<file path="src/rtl/cache_control.sv">
// cache_control: direct-mapped L1 cache controller with write-back/allocate miss handling
module cache_control #(
   parameter int TAG_W  = 8,
   parameter int IDX_W  = 3,
   parameter int LINE_W = 256
) (
   input  logic              clk,
   input  logic              reset_n,
   input  logic              mem_read,
   input  logic              mem_write,
   input  logic [15:0]       mem_address,
   input  logic [1:0]        mem_byte_enable,
   input  logic [15:0]       mem_wdata,
   output logic [15:0]       mem_rdata,
   output logic              mem_resp,
   output logic              array_write,
   output logic [IDX_W-1:0]  array_index,
   output logic [LINE_W-1:0] array_datain,
   input  logic [LINE_W-1:0] array_dataout,
   output logic              pmem_read,
   output logic              pmem_write,
   output logic [15:0]       pmem_address,
   output logic [LINE_W-1:0] pmem_wdata,
   input  logic [LINE_W-1:0] pmem_rdata,
   input  logic              pmem_resp
);
   localparam int LINES = 2**IDX_W;
   localparam int OFF_W = 16 - TAG_W - IDX_W;
   typedef enum logic [1:0] {IDLE, CHECK, WRITEBACK, ALLOCATE} state_t;
   state_t              r_state;
   logic [LINES-1:0]    r_valid;
   logic [LINES-1:0]    r_dirty;
   logic [TAG_W-1:0]    r_tag [LINES];
   logic [IDX_W-1:0]    w_idx;
   logic [TAG_W-1:0]    w_tag;
   logic [OFF_W-2:0]    w_word;
   logic [OFF_W+2:0]    w_bit;
   logic                w_req;
   logic                w_hit;
   logic [15:0]         w_old_word;
   logic [15:0]         w_new_word;
   logic [LINE_W-1:0]   w_merged;
   logic                w_unused;
   assign w_idx      = mem_address[OFF_W+IDX_W-1:OFF_W];
   assign w_tag      = mem_address[15:16-TAG_W];
   assign w_word     = mem_address[OFF_W-1:1];
   assign w_bit      = {w_word, 4'b0000};
   assign w_unused   = mem_address[0];
   assign w_req      = mem_read | mem_write;
   assign w_hit      = r_valid[w_idx] && (r_tag[w_idx] == w_tag);
   assign w_old_word = array_dataout[w_bit +: 16];
   assign w_new_word = {mem_byte_enable[1] ? mem_wdata[15:8] : w_old_word[15:8],
                        mem_byte_enable[0] ? mem_wdata[7:0]  : w_old_word[7:0]};
   // store hit: splice the byte-merged word back into the current line
   always_comb begin
      w_merged = array_dataout;
      w_merged[w_bit +: 16] = w_new_word;
   end
   assign array_index  = w_idx;
   assign mem_resp     = (r_state == CHECK) && w_req && w_hit;
   assign mem_rdata    = (mem_resp && !mem_write) ? w_old_word : '0;
   assign array_write  = (mem_resp && mem_write) || ((r_state == ALLOCATE) && pmem_resp);
   assign array_datain = (r_state == ALLOCATE) ? pmem_rdata : w_merged;
   assign pmem_write   = r_state == WRITEBACK;
   assign pmem_read    = r_state == ALLOCATE;
   assign pmem_wdata   = array_dataout;
   assign pmem_address = pmem_write ? {r_tag[w_idx], w_idx, {OFF_W{1'b0}}} :
                         pmem_read  ? {mem_address[15:OFF_W], {OFF_W{1'b0}}} : '0;
   // controller state and per-line tag/valid/dirty bookkeeping
   always_ff @(posedge clk or negedge reset_n) begin
      if (!reset_n) begin
         r_state <= IDLE;
         r_valid <= '0;
         r_dirty <= '0;
         for (int i = 0; i < LINES; i++) r_tag[i] <= '0;
      end else begin
         case (r_state)
            IDLE: if (w_req) r_state <= CHECK;
            CHECK: begin
               if (!w_req || w_hit) r_state <= IDLE;
               else r_state <= (r_valid[w_idx] && r_dirty[w_idx]) ? WRITEBACK : ALLOCATE;
               if (mem_resp && mem_write) r_dirty[w_idx] <= 1'b1;
            end
            WRITEBACK: if (pmem_resp) r_state <= ALLOCATE;
            ALLOCATE: if (pmem_resp) begin
               r_state        <= CHECK;
               r_valid[w_idx] <= 1'b1;
               r_dirty[w_idx] <= 1'b0;
               r_tag[w_idx]   <= w_tag;
            end
            default: r_state <= IDLE;
         endcase
      end
   end
endmodule
</file>
<file path="config.mk">
export PLATFORM = asap7
export DESIGN_NAME = cache_control
export DESIGN_NICKNAME = d
export VERILOG_FILES = /design/src/rtl/cache_control.sv
export SDC_FILE = /design/constraint.sdc
export NUM_CORES = 1
export LEC_CHECK = 0
export BUFFER_PORTS_ARGS = -buffer_cell BUFx2_ASAP7_75t_R
export CAP_MARGIN = 40
export CORE_AREA = 1 1 36.8 37
export CORNER = BC
export DETAILED_ROUTE_END_ITERATION = 16
export DIE_AREA = 0 0 37.8 38
export GPL_ROUTABILITY_DRIVEN = 1
export GPL_TIMING_DRIVEN = 1
export PLACE_DENSITY_LB_ADDON = 0.3
export SYNTH_ARGS = -nofsm -noshare
export SYNTH_HDL_FRONTEND = slang
export SYNTH_SLANG_ARGS = --single-unit
export TNS_END_PERCENT = 5
</file>
<file path="constraint.sdc">
# times in ps, capacitances in fF
create_clock -name clk -period 260 [get_ports clk]
set_input_delay 13 -clock clk [delete_from_list [all_inputs] [get_ports clk]]
set_output_delay 13 -clock clk [all_outputs]
set_load 10 [all_outputs]
</file>
After elaboration in Yosys (flattened, before gate mapping) --
Cells that the tools add are included.
Storage, ports and cells: bits in registers 82, input bits 551, output and inout bits 551, logic and storage cells 79
Operators by class: add/subtract/negate cells 1, magnitude comparators 4, equal/unequal tests 8, shifts and indexed selects 3, mux-type cells 28, bitwise operators 6, reduce and logical (&&, ||, !) cells 18
Operators by type and width (count):
- 256-bit bitwise mux | 1
- 256-bit 2-to-1 mux | 1
- 16-bit by 10-bit variable shift with 256-bit output (first input constant) | 1
- 16-bit by 10-bit variable part select with 256-bit output | 1
- 256-bit by 9-bit variable part select with 16-bit output | 1
- 64-bit bitwise mux | 1
- 8-bit 2-to-1 mux | 7
- 16-bit 2-to-1 mux | 3
- 8-bit binary-select mux with 3-bit select | 1
- 8-bit demux with 3-bit select | 1
- 8-bit bitwise OR | 2
- 8-bit one-hot mux with 2 select lines | 1
- 8-bit negator with 10-bit output | 1
- 1-bit logical AND | 9
- 8-bit AND | 1
- 8-bit equality test | 1
- 2-bit 2-to-1 mux | 4
- 8-bit NOT | 1
- 2-bit one-hot mux with 4 select lines | 1
- 1-bit binary-select mux with 3-bit select | 2
- 2-bit by 1-bit inequality test with 1-bit output (second input constant) | 3
- 3-bit AND reduction | 2
- 2-bit equality test (second input constant) | 2
- 4-bit >= comparator (second input constant) | 1
- 14 further kinds | 19

Longest topological paths before layout --
depth after elaboration 10, depth in mapped cells 13, gate-level depth less buffers 8

Worst setup path after synthesis --
OpenSTA, ideal clock, no wires.
path kind reg-to-output, start register r_tag[37] (netlist bit), end output port mem_rdata[15], data arrival time 280.9 ps, data required time 247.0 ps, path slack -33.9 ps, stages on the path, launching flop included 11, path buffers 2, path through DFFASRHQNx1 > NAND2x1 > OA211x2 > OA21x2 > OR4x1 > XOR2x2 > OR5x1 > OR4x1 > BUFx6f > BUFx12f > AOI21x1
On the way: word-level cells in the longest chain between the ends 8
Ends and longest elaborated chain:
- start, declared | line 33 | logic [TAG_W-1:0] r_tag [LINES];
- start signal, assigned by index | line 89 | r_tag[w_idx] <= w_tag;
- 8-bit binary-select mux with 3-bit select | line 50 | assign w_hit = r_valid[w_idx] && (r_tag[w_idx] == w_tag);
- 8-bit 2-to-1 mux (implied by the code) (2 in a row) | line 50
- 8-bit equality test | line 50
- 1-bit logical AND | line 50
- 1-bit logical AND | line 60 | assign mem_resp = (r_state == CHECK) && w_req && w_hit;
- 1-bit logical AND | line 61 | assign mem_rdata = (mem_resp && !mem_write) ? w_old_word : '0;
- 16-bit 2-to-1 mux | line 61
- end, declared | line 14 | output logic [15:0] mem_rdata,
Every way passes these cells. The select of a mux whose other input is x is not followed.

Final worst setup path --
start register r_tag[37] (netlist bit), end output port mem_rdata[14]
Same word-level chain as after synthesis.

==> impl_results.md <==
- Status: finished, violations left
- Violated checks: negative setup slack
- Die Wd: 37.8 um
- Achievable Freq: 3010 MHz
- Worst clock skew: 3.41 ps
- Multi-input gate area: 149 um^2
- Post-synthesis cell type count: 38
- Die area: 1440 um^2
- Most frequent cells in the layout: 828 x BUFx2, 404 x NAND2x1, 329 x OA211x2, 302 x BUFx3, 243 x AO21x1
- Post-synth ARST share: 1.00
- Routed via count: 29,532
- Number of detailed-route iterations in the first pass: 5
- # DRC: 0
- Worst rel slew slack: 0.533
- Gpl congestion: 0.661
- Iteration-0 DRC Markers: 748
- Clock sink count: 82
- Largest net degree at the start of global routing: 84
- Pleak: 0.212 uW
- Worst EP arrival: 320 ps
- Fillers: 6,318
- Period utilization: 1.28
- Post-DP HPWL: 15.8 mm
- Crit-path leading delay family: simple AND/OR/NAND/NOR gates
- Synth warn: 1
- WL/cell: 5.01 um
- Max VDD drop: 0.00802 V
- Part of the power in registers: 0.087
- CP Buf/Inv Count: 2
- Crit start category: flop
- Unrepaired setup endpoints after global routing: true
- First-pass GRT wire length: 22.5 mm
- Rows: 133
- NetSw: 5960 uW
- Pre-CTS WS: -57.9 ps
- CTS max path bufs: 2
- Nets: 3,833
- Cell Area, Synth: 220 um^2
- Die Height: 38 um
- Comb pwr share: 0.878
- Cell Pwr Density: 32,000 nW/um^2
- P_int: 4690 uW
- FF/Latch Area: 31.1 um^2
- CP max-delay cell: DFFASRHQNx1
- Core Region: 1280 um^2
- Total Wirelength: 18.1 mm
- Kind of critical path: flop to primary output
- Worst skew pair latency: 43 ps
- Clock Power Share: 0.035
- Vias in the first global route: 24,701
- Initial Util: 0.171
- Post-route ant nets: 0
- Total grt overflow: 0
- Post-Syn Instances: 2,210
- I/O pin total: 1,102
- Total power: 10,700 uW
- Post-layout util: 0.259
- Port-buffer cells: 1,095
- Critical path required time: 247 ps
- Layout cell share with drive strength beyond 1: 0.653
- Max-Cap Viols: 0
- Post-synthesis sequential area ratio: 0.141
- Number of antenna diodes: 0
- Final setup violation count: 274
- CP Cell Sequence: NAND2x1 -> OA211x2 -> OA21x2 -> OR4x1 -> XOR2x2 -> OR5x1 -> OR4x2 -> BUFx12f -> NOR2x2 -> BUFx6f
- Root buffer cell: BUFx8
- Worst Setup End Kind: primary output
- Final min period: 333 ps
- Synth-to-Final Area Change: 51.4%
- Post-DR vias/cell: 8.16
- Flops & latches, synth: 82
- Commonest non-fill, non-tap cell in the layout: BUFx2
- Post-route cell area: 333 um^2
- Synth Flop Type: DFFASRHQNx1
- Sw Share: 0.560
- Max stage delay on crit path: 45 ps
- Final Max Slew Viols: 0
- Crit Path Max Fanout: 12
- CTS Buf Count: 9
- Main area contributors after synthesis: OA211x2 17%, NAND2x1 16%, BUFx2 15%
- Hold WC Path Type: input pin to asynchronous set/reset pin
- H-tree levels: 3
- CTS tree: built
- Avg Cell Area, Syn: 0.0994 um^2
- GR Util All Layers: 0.143
- Final setup margin: -72.5 ps
- Top cell type's share of synthesized area: 0.175
- Cell Area, Placed: 317 um^2
- Cell taking the most area after synthesis: OA211x2
- Worst Max-Slew Pin Slew: 149 ps
- Final Hold Violating Endpoints: 0
- Worst-path clk slew: 14 ps
-- layer usage --
metal | track usage | routed length (um) | up-vias | part of all wire
M1 | - | - | 9486 | -
M6 | 0.00649 | 87 | 12 | 0.0048
M5 | 0.0570 | 1300 | 24 | 0.072
M3 | 0.257 | 7530 | 3084 | 0.41
M4 | 0.0897 | 2930 | 793 | 0.16
M7 | 0.000386 | 6 | - | 0.00033
M2 | 0.300 | 6290 | 16133 | 0.35
-- stage by stage --
stage | hold WS, ps | cells | setup TNS, ps
after global placement | 35.7 | 3598 | -10567
after detailed placement | 36.4 | 3598 | -10704
final | 2.41 | 3619 | -8395
after global routing | 2.20 | 3619 | -10585
after CTS | 1.95 | 3618 | -7669
after floorplan | -3.90 | 2295 | -1629
-- worst paths after layout --
path | start | slack (ps) | depth (start not counted) | endpoint
worst max-delay path | r_tag[37] | -73 | 10 | mem_rdata[14]
worst min-delay path | reset_n | 2 | 2 | r_tag[20]
worst max register to register | r_tag[37] | 5 | 10 | r_dirty[1]
worst min register to register | r_dirty[7] | 41 | 1 | r_dirty[7]
max in group asynchronous | reset_n | 180 | 3 | r_state[0]
min in group clk | mem_address[9] | 5 | 3 | r_tag[33]
-- cells by family after synthesis --
logic type      count (synthesis)  synth area share
flops                          82             0.141
compound gates                880             0.417
simple gates                  593             0.241
other cells                     2          0.000398
buf+inv                       646             0.194
xor+xnor                        7           0.00511
-- what timing repair did --
action	in CTS	in global routing
pin swaps	22	8
gates resized for setup	534	34
hold buffers	5	0
endpoints found under the hold margin	50	0
setup buffers	0	1
setup endpoints to repair	282	285
-- state kept, by name, summed over array words and instances, names as in the netlist --
| name | cells |
|---|---|
| r_dirty | 8 |
| r_state | 2 |
| r_tag | 64 |
| r_valid | 8 |
-- power groups by stage --
stage	registers, uW	logic [uW]	clock network [uW]
detailed placement	934	8580	0
CTS	927	9260	367
global placement	939	8580	0
global route	938	9500	382
finish	931	9350	368
floorplan	921	6320	0
-- area by class of cell --
| type | instances | area share |
|---|---|---|
| clock inverters | 2 | 0.000482 |
| repair buffers | 1450 | 0.390 |
| tie cells | 87 | 0.0114 |
| multi-input cells | 1480 | 0.446 |
| well taps | 333 | 0.0292 |
| inverters | 172 | 0.0230 |
| flip-flops and latches | 82 | 0.0934 |
| clock buffers | 13 | 0.00591 |
-- synthesized netlist by cell type (16+ instances only) --
library cell    n
AND2x2         33
AO21x1        366
AO32x1         16
BUFx2         463
DFFASRHQNx1    82
INVx1         169
NAND2x1       405
NOR2x1         79
OA211x2       329
OA21x2        114
OA33x2         30
OR3x1          24
Note: power is estimated with default switching activity, not from simulation.
